==> config.mk <==
export PLATFORM = ihp-sg13g2
export DESIGN_NAME = mem_port_arbiter_flat
export DESIGN_NICKNAME = d
export VERILOG_FILES = /design/src/rtl/mem_port_arbiter_pkg.sv /design/src/rtl/mem_port_arbiter_if.sv /design/src/rtl/mem_port_arbiter_watchdog.sv /design/src/rtl/mem_port_arbiter.sv /design/src/flat_wrapper.sv
export SDC_FILE = /design/constraint.sdc
export NUM_CORES = 1
export LEC_CHECK = 0
export ABC_AREA = 1
export BUFFER_PORTS_ARGS = -buffer_cell sg13g2_buf_2
export CORE_MARGIN = 17
export CORE_UTILIZATION = 50
export DETAILED_ROUTE_END_ITERATION = 16
export GPL_ROUTABILITY_DRIVEN = 1
export PLACE_DENSITY_LB_ADDON = 0.05
export SETUP_SLACK_MARGIN = 0.2
export SLEW_MARGIN = 20
export SYNTH_ARGS = -nofsm -noshare
export SYNTH_HDL_FRONTEND = slang
export SYNTH_HIERARCHICAL = 1
export SYNTH_SLANG_ARGS = --single-unit
==> constraint.sdc <==
create_clock -name clk -period 3.25 [get_ports clk]
set_clock_uncertainty 0.2 [all_clocks]
set_input_delay 0.325 -clock clk [delete_from_list [all_inputs] [get_ports clk]]
set_output_delay 0.325 -clock clk [all_outputs]
set_load 0.02 [all_outputs]
==> src/rtl/mem_port_arbiter_pkg.sv <==
// Shared definitions for the memory port arbiter: state encoding and bus width.
package mollusc_mem_pkg;

  localparam int BUS_W = 32;

  localparam logic [1:0] ARB_IDLE = 2'd0;
  localparam logic [1:0] ARB_IF   = 2'd1;
  localparam logic [1:0] ARB_D    = 2'd2;

  typedef enum logic [1:0] {
    S_IDLE = ARB_IDLE,
    S_IF   = ARB_IF,
    S_D    = ARB_D
  } arb_state_e;

endpackage

==> src/rtl/mem_port_arbiter_if.sv <==
// Fetch, execute and memory-bus signals of the arbiter.
// slave: the arbiter's view. master: the surrounding pipeline and memory.
interface mem_port_arbiter_if import mollusc_mem_pkg::*; ();
  logic             if_req;
  logic [BUS_W-1:0] if_addr;
  logic             if_valid;
  logic [BUS_W-1:0] if_rdata;
  logic             d_req;
  logic [BUS_W-1:0] d_addr;
  logic [BUS_W-1:0] d_wdata;
  logic             d_write;
  logic             d_valid;
  logic [BUS_W-1:0] d_rdata;
  logic             stall;
  logic             mem_req;
  logic [BUS_W-1:0] mem_addr;
  logic [BUS_W-1:0] mem_wdata;
  logic             mem_write;
  logic             mem_ack;
  logic [BUS_W-1:0] mem_rdata;
  logic             bus_err;

  modport slave (
    input  if_req, if_addr, d_req, d_addr, d_wdata, d_write, mem_ack, mem_rdata,
    output if_valid, if_rdata, d_valid, d_rdata, stall,
           mem_req, mem_addr, mem_wdata, mem_write, bus_err
  );

  modport master (
    output if_req, if_addr, d_req, d_addr, d_wdata, d_write, mem_ack, mem_rdata,
    input  if_valid, if_rdata, d_valid, d_rdata, stall,
           mem_req, mem_addr, mem_wdata, mem_write, bus_err
  );
endinterface

==> src/rtl/mem_port_arbiter_watchdog.sv <==
// Bus watchdog: counts busy cycles without an ack, flags expiry on the
// LIMIT-th such cycle. Cleared on every grant.
module mem_arb_watchdog #(
  parameter int LIMIT = 64
) (
  input  logic clk,
  input  logic rst,
  input  logic clr,
  input  logic run,
  output logic expire
);
  localparam int W = $clog2(LIMIT + 1);

  logic [W-1:0] cnt;

  assign expire = run && (cnt == W'(LIMIT - 1));

  // wait counter, frozen once expired until the next grant clears it
  always_ff @(posedge clk) begin
    if (rst || clr)          cnt <= '0;
    else if (run && !expire) cnt <= cnt + 1'b1;
  end
endmodule

==> src/rtl/mem_port_arbiter.sv <==
// Shares a single-ported memory bus between fetch and execute load/store.
// Data wins ties unless fetch has waited STARVE_LIMIT data grants.
// Optional bus watchdog enabled by defining MEM_ARB_TIMEOUT_EN.
module mem_port_arbiter import mollusc_mem_pkg::*; #(
  parameter int STARVE_LIMIT   = 4,
  parameter int TIMEOUT_CYCLES = 64
) (
  input  logic              clk,
  input  logic              rst,
  mem_port_arbiter_if.slave bus
);
  if (STARVE_LIMIT < 1 || STARVE_LIMIT > 15 || TIMEOUT_CYCLES < 2) begin : g_bad_cfg
    $error("mem_port_arbiter: parameter out of range");
  end

  arb_state_e state;
  logic [3:0] starve_cnt;
  logic       busy, ack, pulse_gap, d_wins, wd_expire;

  assign busy      = (state != S_IDLE);
  assign ack       = busy && bus.mem_req && bus.mem_ack;
  // a requester holds req through its valid cycle, so no grant is made then
  assign pulse_gap = bus.if_valid || bus.d_valid;
  assign d_wins    = bus.d_req && !(bus.if_req && (starve_cnt == 4'(STARVE_LIMIT)));
  assign bus.stall = bus.d_req && !bus.d_valid;

`ifdef MEM_ARB_TIMEOUT_EN
  logic grant;
  assign grant = (state == S_IDLE) && !pulse_gap && (bus.if_req || bus.d_req);

  mem_arb_watchdog #(.LIMIT(TIMEOUT_CYCLES)) u_wd (
    .clk    (clk),
    .rst    (rst),
    .clr    (grant),
    .run    (busy && !ack),
    .expire (wd_expire)
  );
`else
  assign wd_expire   = 1'b0;
  assign bus.bus_err = 1'b0;
`endif

  // arbitration FSM with registered bus and response outputs
  always_ff @(posedge clk) begin
    if (rst) begin
      state         <= S_IDLE;
      starve_cnt    <= '0;
      bus.mem_req   <= 1'b0;
      bus.mem_addr  <= '0;
      bus.mem_wdata <= '0;
      bus.mem_write <= 1'b0;
      bus.if_valid  <= 1'b0;
      bus.d_valid   <= 1'b0;
      bus.if_rdata  <= '0;
      bus.d_rdata   <= '0;
`ifdef MEM_ARB_TIMEOUT_EN
      bus.bus_err   <= 1'b0;
`endif
    end else begin
      bus.if_valid <= 1'b0;
      bus.d_valid  <= 1'b0;
`ifdef MEM_ARB_TIMEOUT_EN
      bus.bus_err  <= 1'b0;
`endif
      if (!bus.if_req) starve_cnt <= '0;
      unique case (state)
        S_IDLE: if (!pulse_gap) begin
          if (d_wins) begin
            state         <= S_D;
            bus.mem_req   <= 1'b1;
            bus.mem_addr  <= bus.d_addr;
            bus.mem_wdata <= bus.d_write ? bus.d_wdata : '0;
            bus.mem_write <= bus.d_write;
            if (bus.if_req && starve_cnt != 4'hF) starve_cnt <= starve_cnt + 1'b1;
          end else if (bus.if_req) begin
            state         <= S_IF;
            bus.mem_req   <= 1'b1;
            bus.mem_addr  <= bus.if_addr;
            bus.mem_wdata <= '0;
            bus.mem_write <= 1'b0;
            starve_cnt    <= '0;
          end
        end
        S_IF, S_D: if (ack || wd_expire) begin
          state       <= S_IDLE;
          bus.mem_req <= 1'b0;
          if (state == S_IF) begin
            bus.if_valid <= bus.if_req;
            bus.if_rdata <= ack ? bus.mem_rdata : '0;
          end else begin
            bus.d_valid <= bus.d_req;
            if (!ack)                bus.d_rdata <= '0;
            else if (!bus.mem_write) bus.d_rdata <= bus.mem_rdata;
          end
`ifdef MEM_ARB_TIMEOUT_EN
          bus.bus_err <= wd_expire;
`endif
        end
        default: state <= S_IDLE;
      endcase
    end
  end
endmodule
==> src/flat_wrapper.sv <==
// flat-port wrapper written by rule: the top's interface ports become plain ports
module mem_port_arbiter_flat import mollusc_mem_pkg::*;
#(
  parameter int STARVE_LIMIT   = 4,
  parameter int TIMEOUT_CYCLES = 64
)
  (clk, rst, bus_if_req, bus_if_addr, bus_d_req, bus_d_addr, bus_d_wdata, bus_d_write, bus_mem_ack, bus_mem_rdata, bus_if_valid, bus_if_rdata, bus_d_valid, bus_d_rdata, bus_stall, bus_mem_req, bus_mem_addr, bus_mem_wdata, bus_mem_write, bus_bus_err);
  mem_port_arbiter_if bus_i ();
  input  logic clk;
  input  logic rst;
  input wire logic [$bits(bus_i.if_req)-1:0] bus_if_req;
  input wire logic [$bits(bus_i.if_addr)-1:0] bus_if_addr;
  input wire logic [$bits(bus_i.d_req)-1:0] bus_d_req;
  input wire logic [$bits(bus_i.d_addr)-1:0] bus_d_addr;
  input wire logic [$bits(bus_i.d_wdata)-1:0] bus_d_wdata;
  input wire logic [$bits(bus_i.d_write)-1:0] bus_d_write;
  input wire logic [$bits(bus_i.mem_ack)-1:0] bus_mem_ack;
  input wire logic [$bits(bus_i.mem_rdata)-1:0] bus_mem_rdata;
  output wire logic [$bits(bus_i.if_valid)-1:0] bus_if_valid;
  output wire logic [$bits(bus_i.if_rdata)-1:0] bus_if_rdata;
  output wire logic [$bits(bus_i.d_valid)-1:0] bus_d_valid;
  output wire logic [$bits(bus_i.d_rdata)-1:0] bus_d_rdata;
  output wire logic [$bits(bus_i.stall)-1:0] bus_stall;
  output wire logic [$bits(bus_i.mem_req)-1:0] bus_mem_req;
  output wire logic [$bits(bus_i.mem_addr)-1:0] bus_mem_addr;
  output wire logic [$bits(bus_i.mem_wdata)-1:0] bus_mem_wdata;
  output wire logic [$bits(bus_i.mem_write)-1:0] bus_mem_write;
  output wire logic [$bits(bus_i.bus_err)-1:0] bus_bus_err;
  assign bus_i.if_req = bus_if_req;
  assign bus_i.if_addr = bus_if_addr;
  assign bus_i.d_req = bus_d_req;
  assign bus_i.d_addr = bus_d_addr;
  assign bus_i.d_wdata = bus_d_wdata;
  assign bus_i.d_write = bus_d_write;
  assign bus_i.mem_ack = bus_mem_ack;
  assign bus_i.mem_rdata = bus_mem_rdata;
  assign bus_if_valid = bus_i.if_valid;
  assign bus_if_rdata = bus_i.if_rdata;
  assign bus_d_valid = bus_i.d_valid;
  assign bus_d_rdata = bus_i.d_rdata;
  assign bus_stall = bus_i.stall;
  assign bus_mem_req = bus_i.mem_req;
  assign bus_mem_addr = bus_i.mem_addr;
  assign bus_mem_wdata = bus_i.mem_wdata;
  assign bus_mem_write = bus_i.mem_write;
  assign bus_bus_err = bus_i.bus_err;
  mem_port_arbiter #(.STARVE_LIMIT(STARVE_LIMIT), .TIMEOUT_CYCLES(TIMEOUT_CYCLES)) u_core (.clk(clk), .rst(rst), .bus(bus_i));
endmodule
==> metrics.txt, run 1 <==
# TYPE chip_impl_metric gauge
chip_impl_info{name="yosysMostFrequentCell",value="dfrbpq_1"} 1
chip_impl_metric{name="antenna_found_initial",unit=""} 0
chip_impl_metric{name="grt_pass1_vias",unit=""} 6977
chip_impl_metric{name="ys_warn_count",unit=""} 4
chip_impl_metric{name="final_cells",unit=""} 1286
chip_impl_metric{name="synth_area",unit="sq um"} 11500
chip_impl_metric{name="timing.final.hold_violations",unit=""} 0
chip_impl_metric{name="cts_post_setup_buffers_inserted",unit=""} 0
chip_impl_metric{name="floorplan.core_area",unit="sq um"} 22300
chip_impl_metric{name="cts.clk_slew.worst_paths",unit="ns"} 0.03
chip_impl_info{name="critPathKind",value="primary input to register"} 1
chip_impl_metric{name="yosys_register_bits",unit=""} 138
chip_impl_metric{name="numPlacedInstances",unit=""} 1097
chip_impl_metric{name="detail_route.vias_per_cell",unit=""} 5.25
chip_impl_metric{name="synth_cells",unit=""} 676
chip_impl_metric{name="route.metal4.wl",unit="mm"} 1.46
chip_impl_metric{name="netlist-cell-type-count",unit=""} 25
chip_impl_metric{name="cts-root-to-sink-buffers",unit=""} 3
chip_impl_metric{name="slew_viol_final",unit=""} 0
chip_impl_metric{name="worst_r2r_path_depth",unit=""} 9
chip_impl_info{name="synth_flop_cell",value="dfrbpq_1"} 1
chip_impl_metric{name="critical_path_arrival",unit="ns"} 2.26
chip_impl_metric{name="syn-mean-instance-area",unit="sq um"} 17.0
chip_impl_info{name="regToRegStartpoint",value="u_core/starve_cnt[3]"} 1
chip_impl_metric{name="die_x",unit="um"} 186
chip_impl_metric{name="critPathMaxStageDelay",unit="ns"} 0.38
chip_impl_metric{name="p_leak",unit="nW"} 414
chip_impl_info{name="rr_endpoint",value="u_core/bus.mem_addr[10]"} 1
chip_impl_metric{name="clock_sinks",unit=""} 138
chip_impl_metric{name="utilization",unit="%"} 83.0
chip_impl_metric{name="ios",unit=""} 268
chip_impl_info{name="grt_setup_unrepaired",value="no"} 1
chip_impl_metric{name="fanout_violations",unit=""} 1
chip_impl_info{name="end_point_of_the_worst_hold_path",value="u_core/bus.d_valid"} 1
chip_impl_info{name="cts_root_buffer",value="buf_8"} 1
chip_impl_metric{name="footprint_of_the_multi_input_gates",unit="sq um"} 3700
chip_impl_metric{name="cts_hold_buffers",unit=""} 130
chip_impl_info{name="worst_path_max_delay_cell",value="dlygate4sd3_1"} 1
chip_impl_metric{name="timing_worst_slew_pin_value",unit="ns"} 0.354
chip_impl_metric{name="initialDrtViolationCount",unit=""} 513
chip_impl_info{name="critPathMostFrequentCell",value="buf_1"} 1
chip_impl_metric{name="grt_max_degree",unit=""} 17
chip_impl_metric{name="nWellTaps",unit=""} 0
chip_impl_metric{name="finalSetupViolCount",unit=""} 0
chip_impl_metric{name="worst_hold_stages",unit=""} 3
chip_impl_metric{name="postRouteAntennaNets",unit=""} 0
chip_impl_metric{name="layout_worst_path_cycle_share",unit="%"} 68.2
chip_impl_metric{name="antenna_cells",unit=""} 0
chip_impl_info{name="failed_checks",value="max-fanout violations"} 1
chip_impl_info{name="clock_tree_from_tritoncts",value="built"} 1
chip_impl_metric{name="route.vias.total",unit=""} 6755
chip_impl_metric{name="numnets_final",unit=""} 1412
chip_impl_metric{name="critical_path_required",unit="ns"} 3.29
chip_impl_metric{name="remaining_max_slew_budget_at_the_tightest_pin",unit="%"} 85.9
chip_impl_metric{name="cts_made_buffers",unit=""} 49
chip_impl_metric{name="drive_above_1_share",unit="%"} 27.2
chip_impl_info{name="worstSetupEndpointType",value="register"} 1
chip_impl_metric{name="detail_route.drc_violations",unit=""} 0
chip_impl_metric{name="worstSkewPairLatency",unit="ns"} 0.36
chip_impl_metric{name="power.ir.vdd_worst",unit="mV"} 3.64
chip_impl_metric{name="synth_seq_area_share",unit="%"} 58.7
chip_impl_info{name="netlist.top_cell.by_area",value="dfrbpq_1"} 1
chip_impl_info{name="status",value="finished, violations left"} 1
chip_impl_metric{name="filler_cell_count",unit=""} 798
chip_impl_metric{name="routed_wirelength",unit="mm"} 32.3
chip_impl_metric{name="wl_per_cell",unit="um"} 25.2
chip_impl_metric{name="pwr_density_cell",unit="nW/um^2"} 277
chip_impl_metric{name="regToRegSetupSlack",unit="ns"} 1.19
chip_impl_metric{name="cp_max_fo",unit=""} 8
chip_impl_metric{name="detailedPlacementHpwl",unit="mm"} 21.9
chip_impl_metric{name="place.port_buffers",unit=""} 266
chip_impl_metric{name="cts-resized-gates",unit=""} 0
chip_impl_info{name="startpoint_type",value="primary input"} 1
chip_impl_metric{name="final.setup.tns",unit="ns"} 0
chip_impl_metric{name="initial_core_util",unit="%"} 51.7
chip_impl_metric{name="floorplan.rows",unit=""} 39
chip_impl_metric{name="achievable-frequency",unit="GHz"} 0.451
chip_impl_metric{name="clock_tree.htree_level_count",unit=""} 5
chip_impl_metric{name="detailedRoute.firstPassIterationCount",unit=""} 7
chip_impl_info{name="worst_hold_startpoint",value="bus_mem_ack"} 1
chip_impl_metric{name="period_minus_slack",unit="ns"} 2.22
chip_impl_metric{name="metal2Wirelength",unit="mm"} 17.5
chip_impl_metric{name="die_area",unit="sq um"} 34500
chip_impl_metric{name="metal3_wirelength",unit="mm"} 13.4
chip_impl_metric{name="max_cap_violations",unit=""} 0
chip_impl_metric{name="register_area",unit="sq um"} 6760
chip_impl_info{name="worstHoldPathType",value="primary input to register"} 1
chip_impl_info{name="crit_path_cell_trace",value="dlygate4sd3_1 -> buf_2 -> inv_1 -> a21oi_1 -> buf_1 -> buf_1 -> buf_1 -> nand2_1 -> a21oi_1 -> dlygate4sd3_1"} 1
chip_impl_metric{name="grt_usage",unit="%"} 12.5
chip_impl_metric{name="global_route.overflow_total",unit=""} 0
chip_impl_metric{name="grt_pass1_wl",unit="mm"} 48.9
chip_impl_metric{name="die_y",unit="um"} 186
chip_impl_metric{name="area_growth",unit="%"} 60.6
chip_impl_info{name="yosys-top-cells-count",value="dfrbpq_1 (138), a21oi_1 (136), o21ai_1 (102)"} 1
chip_impl_info{name="netlist_top_cells_area",value="dfrbpq_1 (59%), a21oi_1 (11%), o21ai_1 (8.0%), nand2_1 (4.9%), a21oi_2 (3.7%)"} 1
chip_impl_metric{name="synth_largest_type_area_fraction",unit="%"} 58.7
chip_impl_metric{name="finalWeightedCongestion",unit=""} 0.591
==> per-stage QoR <==
| stage | total power [W] | setup slack (ns) | cell area, sq um | hold slack [ns] |
|---|---|---|---|---|
| floorplan | 0.00273 | 1.99 | 12500 | 0.0997 |
| global placement | 0.00289 | 1.49 | 14800 | 0.0751 |
| detailed placement | 0.00289 | 1.41 | 14800 | 0.0768 |
| CTS | 0.00511 | 1.11 | 18500 | 0.00250 |
| global route | 0.00527 | 0.914 | 18500 | 0.00303 |
| finish | 0.00512 | 1.03 | 18500 | 0.0100 |
==> placed cells by master, fill, tap and decap left out, types with 10 or more instances in the layout <==
master	count
dfrbpq_1	138
buf_2	267
dlygate4sd3_1	130
nand3_1	39
buf_1	72
nand2_1	78
buf_16	16
a21oi_1	136
buf_8	33
o21ai_1	102
nor2_1	10
a21oi_2	29
inv_1	84
tiehi	138
==> state kept, by name (all words and copies together) (netlist names) <==
register / flops
u_core/bus.mem_req: 1
u_core/bus.mem_addr: 32
u_core/state: 2
u_core/bus.if_rdata: 32
u_core/bus.if_valid: 1
u_core/bus.d_valid: 1
u_core/bus.d_rdata: 32
u_core/starve_cnt: 4
u_core/bus.mem_wdata: 32
u_core/bus.mem_write: 1
==> layer usage <==
| layer | global-route usage (%) | vias to the layer above | share of wire, % |
|---|---|---|---|
| Metal1 | - | 3442 | - |
| Metal3 | 18.1 | 211 | 41 |
| Metal5 | 0 | - | 0.019 |
| Metal4 | 0.751 | 2 | 4.5 |
| Metal2 | 32.8 | 3100 | 54 |
==> final cells by class <==
cell class,count,area share (%)
Timing Repair Buffer,469,27.4
Multi-Input combinational cell,406,20.0
Clock inverter,10,0.294
Tie cell,139,5.45
Clock buffer,49,8.13
Sequential cell,138,36.5
Inverter,75,2.22
==> logic make-up (layout without fill, tap and decap cells) <==
kind of cell / Yosys count / after routing / synth area share [%]
AOI/OAI and AO/OA: 267 / 267 / 22.4
buffers and inverters: 130 / 603 / 9.12
DFF: 138 / 138 / 58.7
other: 2 / 139 / 0.126
and+or+nand+nor: 139 / 139 / 9.71
==> critical path, delay by kind of cell <==
| family | cells | cell delay (ns) |
|---|---|---|
| AO/OA/AOI/OAI | 2 | 0.38 |
| buffers and inverters | 7 | 1.45 |
| AND/OR/NAND/NOR | 1 | 0.09 |
==> power breakdown <==
group	switching [W]	internal (W)	total, W
Sequential	0.0000357	0.00243	0.00246
Clock	0.000622	0.00147	0.00209
Combinational	0.000300	0.000269	0.000569
==> worst max-delay path by stage <==
stage	from	endpoint	slack, ns	cells after the start
finish	bus_d_req	u_core/bus.mem_addr[10]	1.03	10
global route	bus_d_req	u_core/bus.mem_addr[10]	0.91	10
CTS	bus_d_req	u_core/bus.mem_addr[8]	1.11	10
detailed placement	rst	u_core/bus.d_rdata[10]	1.41	8
global placement	bus_mem_ack	u_core/bus.if_rdata[12]	1.49	9
floorplan	bus_if_req	u_core/bus.mem_wdata[21]	1.99	8
No activity file was read; power rests on OpenSTA's default activity.
==> inputs of run 2 (changes only) <==
Settings changed: ABC_AREA 1 to 0.
Clock period 3.25 ns to 2.25 ns, I/O delays scaled along.
==> run 2 against run 1 <==
Net effect:
- critical path type unchanged
- sequential share of layout area fell by 2.0 points
- synthesized cell count rose by 21%
- register-to-register slack got worse by 0.89 ns
- critical path depth rose by 1
- the flow finishes with violations (negative hold slack, max-fanout violations)
- setup slack got worse by 0.77 ns
- core utilization fell by 6.4 points
- via count rose by 11%
- flip-flop and latch count did not move
- cell count rose by 8.9%
==> metrics.txt, run 2 <==
# TYPE chip_impl_metric gauge
chip_impl_info{name="layout.cells.most_common_list",value="buf_2 (272), nand2_1 (199), dfrbpq_1 (138), tiehi (138), a21oi_1 (105)"} 1
chip_impl_metric{name="remaining_max_slew_budget_at_the_tightest_pin",unit="%"} 85.9
chip_impl_metric{name="grt_usage",unit="%"} 12.0
chip_impl_metric{name="initial_core_util",unit="%"} 51.1
chip_impl_metric{name="power.ir.vdd_worst",unit="mV"} 6.96
chip_impl_metric{name="syn-mean-instance-area",unit="sq um"} 16.0
chip_impl_metric{name="p_leak",unit="nW"} 527
chip_impl_metric{name="die_area",unit="sq um"} 38200
chip_impl_metric{name="place.port_buffers",unit=""} 266
chip_impl_info{name="worstHoldPathType",value="primary input to register"} 1
chip_impl_metric{name="floorplan.core_area",unit="sq um"} 25500
chip_impl_metric{name="slew_viol_final",unit=""} 0
chip_impl_metric{name="nWellTaps",unit=""} 0
chip_impl_metric{name="achievable-frequency",unit="GHz"} 0.504
chip_impl_metric{name="timing_worst_slew_pin_value",unit="ns"} 0.354
chip_impl_info{name="startpoint_type",value="primary input"} 1
chip_impl_metric{name="initialDrtViolationCount",unit=""} 386
chip_impl_metric{name="route.vias.total",unit=""} 7529
chip_impl_metric{name="antenna_found_initial",unit=""} 0
chip_impl_info{name="netlist_top_cells_area",value="dfrbpq_1 (52%), nand2_1 (11%), a21oi_1 (7.3%), nor4_2 (4.8%), o21ai_1 (4.5%)"} 1
chip_impl_info{name="grt_setup_unrepaired",value="yes"} 1
chip_impl_metric{name="max_cap_violations",unit=""} 0
chip_impl_metric{name="cp_max_fo",unit=""} 8
chip_impl_metric{name="pre_cts_slack",unit="ns"} 0.537
chip_impl_metric{name="ios",unit=""} 268
chip_impl_metric{name="finalSetupViolCount",unit=""} 0
chip_impl_info{name="regToRegStartpoint",value="u_core/starve_cnt[2]"} 1
chip_impl_metric{name="final_worst_slack",unit="ns"} 0.264
chip_impl_metric{name="numnets_final",unit=""} 1527
chip_impl_info{name="yosys-top-cells-count",value="nand2_1 (199), dfrbpq_1 (138), a21oi_1 (105)"} 1
chip_impl_info{name="worst_hold_startpoint",value="rst"} 1
chip_impl_metric{name="fanout_violations",unit=""} 1
chip_impl_info{name="critPathKind",value="primary input to register"} 1
chip_impl_info{name="cp-startpoint",value="bus_d_req"} 1
chip_impl_metric{name="timing.final.hold_violations",unit=""} 3
chip_impl_metric{name="drive_above_1_share",unit="%"} 25.5
chip_impl_metric{name="period_minus_slack",unit="ns"} 1.99
chip_impl_metric{name="finalHoldWorstSlack",unit="ns"} -0.0116
chip_impl_metric{name="clock_tree.htree_level_count",unit=""} 5
chip_impl_metric{name="worstSkewPairLatency",unit="ns"} 0.37
chip_impl_metric{name="critical_path_arrival",unit="ns"} 2.02
chip_impl_metric{name="grt_pass1_vias",unit=""} 7772
chip_impl_metric{name="filler_cell_count",unit=""} 1102
chip_impl_info{name="yosysMostFrequentCell",value="nand2_1"} 1
chip_impl_metric{name="netlist-cell-type-count",unit=""} 31
chip_impl_metric{name="pwr_density_cell",unit="nW/um^2"} 375
chip_impl_metric{name="postRouteAntennaNets",unit=""} 0
chip_impl_metric{name="clock_sinks",unit=""} 138
chip_impl_metric{name="floorplan.rows",unit=""} 42
chip_impl_metric{name="grt_max_degree",unit=""} 17
chip_impl_metric{name="area_growth",unit="%"} 50.1
chip_impl_info{name="worstSetupEndpointType",value="register"} 1
chip_impl_metric{name="synth_largest_type_area_fraction",unit="%"} 51.9
chip_impl_metric{name="die_y",unit="um"} 195
chip_impl_metric{name="yosys_register_bits",unit=""} 138
chip_impl_metric{name="detailedPlacementHpwl",unit="mm"} 25.0
chip_impl_metric{name="detail_route.vias_per_cell",unit=""} 5.37
chip_impl_metric{name="antenna_cells",unit=""} 0
chip_impl_metric{name="synth_cells",unit=""} 816
chip_impl_metric{name="critical_path_required",unit="ns"} 2.29
chip_impl_metric{name="synth_area",unit="sq um"} 13000
chip_impl_metric{name="detailedRoute.firstPassIterationCount",unit=""} 5
chip_impl_metric{name="grt_pass1_wl",unit="mm"} 53.4
chip_impl_info{name="most_common_cell_after_layout_fill_and_taps_aside",value="buf_2"} 1
chip_impl_metric{name="layout_worst_path_cycle_share",unit="%"} 88.3
chip_impl_info{name="synth_flop_cell",value="dfrbpq_1"} 1
chip_impl_info{name="status",value="finished, violations left"} 1
chip_impl_metric{name="wl_per_cell",unit="um"} 24.8
chip_impl_metric{name="finalWeightedCongestion",unit=""} 0.617
chip_impl_metric{name="routed_wirelength",unit="mm"} 34.7
chip_impl_metric{name="cts_made_buffers",unit=""} 49
chip_impl_info{name="netlist.top_cell.by_area",value="dfrbpq_1"} 1
chip_impl_metric{name="global_route.overflow_total",unit=""} 0
chip_impl_info{name="failed_checks",value="negative hold slack, max-fanout violations"} 1
chip_impl_metric{name="cts-root-to-sink-buffers",unit=""} 3
chip_impl_metric{name="cts.clk_slew.worst_paths",unit="ns"} 0.02
chip_impl_info{name="clock_tree_from_tritoncts",value="built"} 1
chip_impl_metric{name="ys_warn_count",unit=""} 4
chip_impl_metric{name="synth_seq_area_share",unit="%"} 51.9
chip_impl_metric{name="final.setup.tns",unit="ns"} 0
chip_impl_metric{name="die_x",unit="um"} 195
chip_impl_info{name="cts_root_buffer",value="buf_8"} 1
chip_impl_metric{name="detail_route.drc_violations",unit=""} 0
-- run 2: changes by cell type in the layout (fill, tap and decap cells not counted), sizes merged, moves of 35 or more --
cell / before / now
nand2: 79 / 200
a21oi: 165 / 106
inv: 85 / 46
o21ai: 102 / 64
nor3: 2 / 37
-- run 2: final cells by class --
type                       instances  area [sq um]  share of cell area (%)
inverter                          36           196                    1.00
clock inverter                    10          54.4                   0.278
tie                              139          1010                    5.16
sequential                       138          6760                    34.6
multi-input combinational        566          5310                    27.1
clock buffer                      49          1500                    7.69
timing repair buffer             463          4730                    24.2
-- run 2: kinds of logic (layout without fill, tap and decap cells) --
kind of cell / after synthesis / after routing / synth area share (%)
AND/OR/NAND/NOR: 393 / 393 / 28.6
AO/OA/AOI/OAI: 173 / 173 / 12.2
flip-flops: 138 / 138 / 51.9
buffers and inverters: 110 / 558 / 7.28
other: 2 / 139 / 0.111
-- run 2: report_power, final --
part	switching, W	internal (W)
Sequential	0.0000487	0.00349
Clock	0.000905	0.00212
Combinational	0.000426	0.000352
-- run 2: critical path, cell delays in order --
cell and delay, ns:
dlygate4sd3_1 0.36, buf_2 0.09, buf_1 0.13, buf_2 0.15, buf_1 0.16, buf_2 0.15
nand2_1 0.09, o21ai_1 0.12, nor4_2 0.06, dlygate4sd3_1 0.41, nor3_1 0.09
-- run 2: timing repair --
action,4_1_cts,5_1_grt
gates resized for setup,0,3
hold buffers,96,0
endpoints found under the hold margin,117,0
endpoints found under the setup margin,0,7
setup buffers,0,2
-- run 2: path summary, 6_finish.rpt --
check	slack [ns]	end	cells past startpoint
max	0.26	u_core/bus.mem_addr[26]	11
min	-0.01	u_core/bus.mem_write	3
max reg2reg	0.30	u_core/bus.mem_addr[26]	8
min reg2reg	0.08	u_core/bus.mem_wdata[0]	2
-- run 2: metal layers --
layer | global-route usage (%) | wire length, um | vias up
Metal3 | 18.4 | 15100 | 208
Metal1 | - | - | 3883
Metal2 | 30.5 | 18200 | 3436
Metal4 | 0.649 | 1360 | 2
Metal5 | 0 | 5 | -
-- run 2: metrics by stage --
stage | instance area [sq um] | hold slack (ns) | std cells | utilization (%) | total power (W)
after floorplan | 14000 | 0.108 | 953 | - | 0.00396
after global placement | 16400 | 0.0720 | 1244 | 64.3 | 0.00421
after detailed placement | 16400 | 0.0767 | 1244 | 64.3 | 0.00421
after CTS | 19500 | 0.0000407 | 1399 | 76.5 | 0.00734
after global routing | 19600 | 0.00391 | 1401 | 76.6 | 0.00757
final | 19600 | -0.0116 | 1401 | 76.6 | 0.00734
==> inputs of run 3 (changes only) <==
Settings changed: SETUP_SLACK_MARGIN 0.2 to 0.5.
==> run 3 against run 2 <==
Net effect:
- the flow finishes with violations (max-fanout violations)
- maximum frequency grew 20%
- critical path type unchanged
- critical path depth is 4 lower
- first-iteration DRC count unchanged
- largest cell class unchanged
- cell area shrank 0.55%
- non-clock buffer count down 7
- clock power about the same
- cell count shrank 0.50%
- hold slack better by 0.022 ns
- global-route usage down 0.32 points
==> metrics.txt, run 3 (same netlist as run 2, synthesis figures left out) <==
# TYPE chip_impl_metric gauge
chip_impl_info{name="worstHoldPathType",value="primary input to register"} 1
chip_impl_info{name="startpoint_type",value="primary input"} 1
chip_impl_metric{name="power.ir.vdd_worst",unit="mV"} 6.94
chip_impl_metric{name="share_clk_of_total_power",unit="%"} 41.2
chip_impl_metric{name="remaining_max_slew_budget_at_the_tightest_pin",unit="%"} 86.0
chip_impl_info{name="clock_tree_from_tritoncts",value="built"} 1
chip_impl_info{name="cts_root_buffer",value="buf_8"} 1
chip_impl_metric{name="nWellTaps",unit=""} 0
chip_impl_metric{name="grt_max_degree",unit=""} 17
chip_impl_metric{name="critical_path_arrival",unit="ns"} 1.71
chip_impl_metric{name="floorplan.core_area",unit="sq um"} 25500
chip_impl_metric{name="route.vias.total",unit=""} 7426
chip_impl_metric{name="antenna_found_initial",unit=""} 0
chip_impl_metric{name="die_area",unit="sq um"} 38200
chip_impl_info{name="worstSetupEndpointType",value="register"} 1
chip_impl_info{name="failed_checks",value="max-fanout violations"} 1
chip_impl_metric{name="power.combinational.fraction",unit="%"} 10.5
chip_impl_metric{name="die_y",unit="um"} 195
chip_impl_metric{name="final.setup.tns",unit="ns"} 0
chip_impl_metric{name="global_route.overflow_total",unit=""} 0
chip_impl_metric{name="regToRegSetupSlack",unit="ns"} 0.61
chip_impl_metric{name="grt_pass1_wl",unit="mm"} 52.1
chip_impl_info{name="grt_setup_unrepaired",value="no"} 1
chip_impl_metric{name="max_cap_violations",unit=""} 0
chip_impl_metric{name="critical_path_required",unit="ns"} 2.30
chip_impl_metric{name="grt_pass1_vias",unit=""} 7657
chip_impl_info{name="layout.cells.most_common_list",value="buf_2 (274), nand2_1 (199), dfrbpq_1 (138), tiehi (138), a21oi_1 (105)"} 1
chip_impl_metric{name="cp_max_fo",unit=""} 8
chip_impl_metric{name="finalSetupViolCount",unit=""} 0
chip_impl_metric{name="cts_made_buffers",unit=""} 49
chip_impl_info{name="worst_path_max_delay_cell",value="dlygate4sd3_1"} 1
chip_impl_info{name="most_common_cell_after_layout_fill_and_taps_aside",value="buf_2"} 1
chip_impl_metric{name="clock_tree.htree_level_count",unit=""} 5
chip_impl_info{name="rr_endpoint",value="u_core/bus.mem_addr[14]"} 1
chip_impl_metric{name="detail_route.drc_violations",unit=""} 0
chip_impl_metric{name="footprint_of_the_multi_input_gates",unit="sq um"} 5310
chip_impl_metric{name="floorplan.rows",unit=""} 42
chip_impl_metric{name="initial_core_util",unit="%"} 51.1
chip_impl_metric{name="achievable-frequency",unit="GHz"} 0.603
chip_impl_metric{name="power.net_switching",unit="W"} 0.00137
chip_impl_metric{name="critPathMaxStageDelay",unit="ns"} 0.38
chip_impl_metric{name="initialDrtViolationCount",unit=""} 386
chip_impl_metric{name="metal3_wirelength",unit="mm"} 14.9
chip_impl_metric{name="detailedPlacementHpwl",unit="mm"} 25.0
chip_impl_metric{name="clock_sinks",unit=""} 138
chip_impl_metric{name="slew_viol_final",unit=""} 0
chip_impl_metric{name="numnets_final",unit=""} 1520
chip_impl_info{name="crit_path_cell_trace",value="dlygate4sd3_1 -> buf_2 -> buf_1 -> buf_1 -> nand2b_1 -> a21oi_1 -> dlygate4sd3_1"} 1
chip_impl_metric{name="p_leak",unit="nW"} 533
chip_impl_metric{name="detailedRoute.firstPassIterationCount",unit=""} 5
chip_impl_metric{name="postRouteAntennaNets",unit=""} 0
chip_impl_info{name="cp-startpoint",value="rst"} 1
chip_impl_metric{name="pwr_density_cell",unit="nW/um^2"} 376
chip_impl_metric{name="postLayoutCellArea",unit="sq um"} 19500
chip_impl_metric{name="worst_r2r_path_depth",unit=""} 7
chip_impl_metric{name="detail_route.vias_per_cell",unit=""} 5.33
chip_impl_metric{name="share_seq_of_total_power",unit="%"} 48.3
chip_impl_metric{name="wl_per_cell",unit="um"} 24.4
chip_impl_metric{name="metal2Wirelength",unit="mm"} 17.9
chip_impl_metric{name="grt_usage",unit="%"} 11.7
chip_impl_metric{name="worstSkewPairLatency",unit="ns"} 0.37
chip_impl_metric{name="cts-root-to-sink-buffers",unit=""} 3
chip_impl_metric{name="fanout_violations",unit=""} 1
chip_impl_info{name="endpoint",value="u_core/starve_cnt[0]"} 1
chip_impl_metric{name="placedInstanceArea",unit="sq um"} 16400
chip_impl_metric{name="share_of_total_power_consumed_by_net_switching",unit="%"} 18.7
chip_impl_metric{name="route.metal4.wl",unit="mm"} 1.11
chip_impl_metric{name="filler_cell_count",unit=""} 1103
chip_impl_metric{name="period_minus_slack",unit="ns"} 1.66
chip_impl_info{name="status",value="finished, violations left"} 1
chip_impl_metric{name="area_growth",unit="%"} 49.3
chip_impl_metric{name="layout_worst_path_cycle_share",unit="%"} 73.7
chip_impl_metric{name="finalWeightedCongestion",unit=""} 0.617
chip_impl_metric{name="antenna_cells",unit=""} 0
chip_impl_metric{name="place.port_buffers",unit=""} 266
chip_impl_metric{name="internal-power",unit="W"} 0.00595
chip_impl_info{name="regToRegStartpoint",value="u_core/starve_cnt[2]"} 1
chip_impl_metric{name="register_area",unit="sq um"} 6760
chip_impl_metric{name="drive_above_1_share",unit="%"} 25.8
chip_impl_metric{name="timing.final.hold_violations",unit=""} 0
chip_impl_metric{name="cts.clk_slew.worst_paths",unit="ns"} 0.03
chip_impl_metric{name="routed_wirelength",unit="mm"} 34.0
chip_impl_metric{name="ios",unit=""} 268
chip_impl_metric{name="timing_worst_slew_pin_value",unit="ns"} 0.350
chip_impl_info{name="critPathKind",value="primary input to register"} 1
chip_impl_metric{name="die_x",unit="um"} 195
==> run 3: timing repair <==
action / in CTS / in global routing
setup buffers: 0 / 2
hold endpoints to repair: 117 / 0
gates resized for setup: 0 / 6
setup endpoints to repair: 0 / 37
hold buffers: 89 / 0
==> run 3: cell type report <==
| cell class | count | area share [%] |
|---|---|---|
| clock inverters | 10 | 0.280 |
| clock buffers | 49 | 7.73 |
| multi-input cells | 566 | 27.3 |
| tie cells | 139 | 5.18 |
| flip-flops and latches | 138 | 34.7 |
| repair buffers | 456 | 23.7 |
| inverters | 36 | 1.01 |
==> run 3: layer usage <==
layer,global-route usage (%),vias up,part of all wire (%)
Metal4,0.487,0,3.3
Metal3,18.2,176,44
Metal2,29.4,3376,53
Metal5,0,-,0
Metal1,-,3874,-
==> run 3: power by group through the flow <==
| stage | logic (W) | clock network, W | registers [W] |
|---|---|---|---|
| after floorplan | 0.000349 | 0 | 0.00361 |
| after global placement | 0.000650 | 0 | 0.00356 |
| after detailed placement | 0.000654 | 0 | 0.00356 |
| after CTS | 0.000754 | 0.00304 | 0.00353 |
| after global routing | 0.000838 | 0.00317 | 0.00354 |
| final | 0.000768 | 0.00302 | 0.00353 |
==> run 3: worst min-delay path by stage <==
stage	startpoint	end	slack (ns)	cells after the start
final	bus_if_addr[11]	u_core/bus.mem_addr[11]	0.01	5
after global routing	bus_if_addr[12]	u_core/bus.mem_addr[12]	0.003	5
after CTS	bus_if_addr[11]	u_core/bus.mem_addr[11]	0.00004	5
after detailed placement	u_core/bus.mem_wdata[27]	u_core/bus.mem_wdata[27]	0.08	2
after global placement	u_core/bus.mem_wdata[23]	u_core/bus.mem_wdata[23]	0.07	2
after floorplan	u_core/starve_cnt[3]	u_core/starve_cnt[3]	0.11	2
==> run 3: metrics by stage <==
step | util, % | hold slack [ns] | std cells | total power [W] | worst slack, ns
2_1_floorplan | - | 0.108 | 953 | 0.00396 | 0.954
3_3_place_gp | 64.3 | 0.0720 | 1244 | 0.00421 | 0.599
3_5_place_dp | 64.3 | 0.0767 | 1244 | 0.00421 | 0.537
4_1_cts | 76.1 | 0.0000407 | 1392 | 0.00733 | 0.515
5_1_grt | 76.2 | 0.00255 | 1394 | 0.00755 | 0.510
6_report | 76.2 | 0.0101 | 1394 | 0.00732 | 0.592
==> run 3: critical path, delay by kind of cell <==
family / cells / cell delay (ns)
and+or+nand+nor: 1 / 0.21
AOI/OAI and AO/OA: 1 / 0.09
buffers and inverters: 5 / 1.19
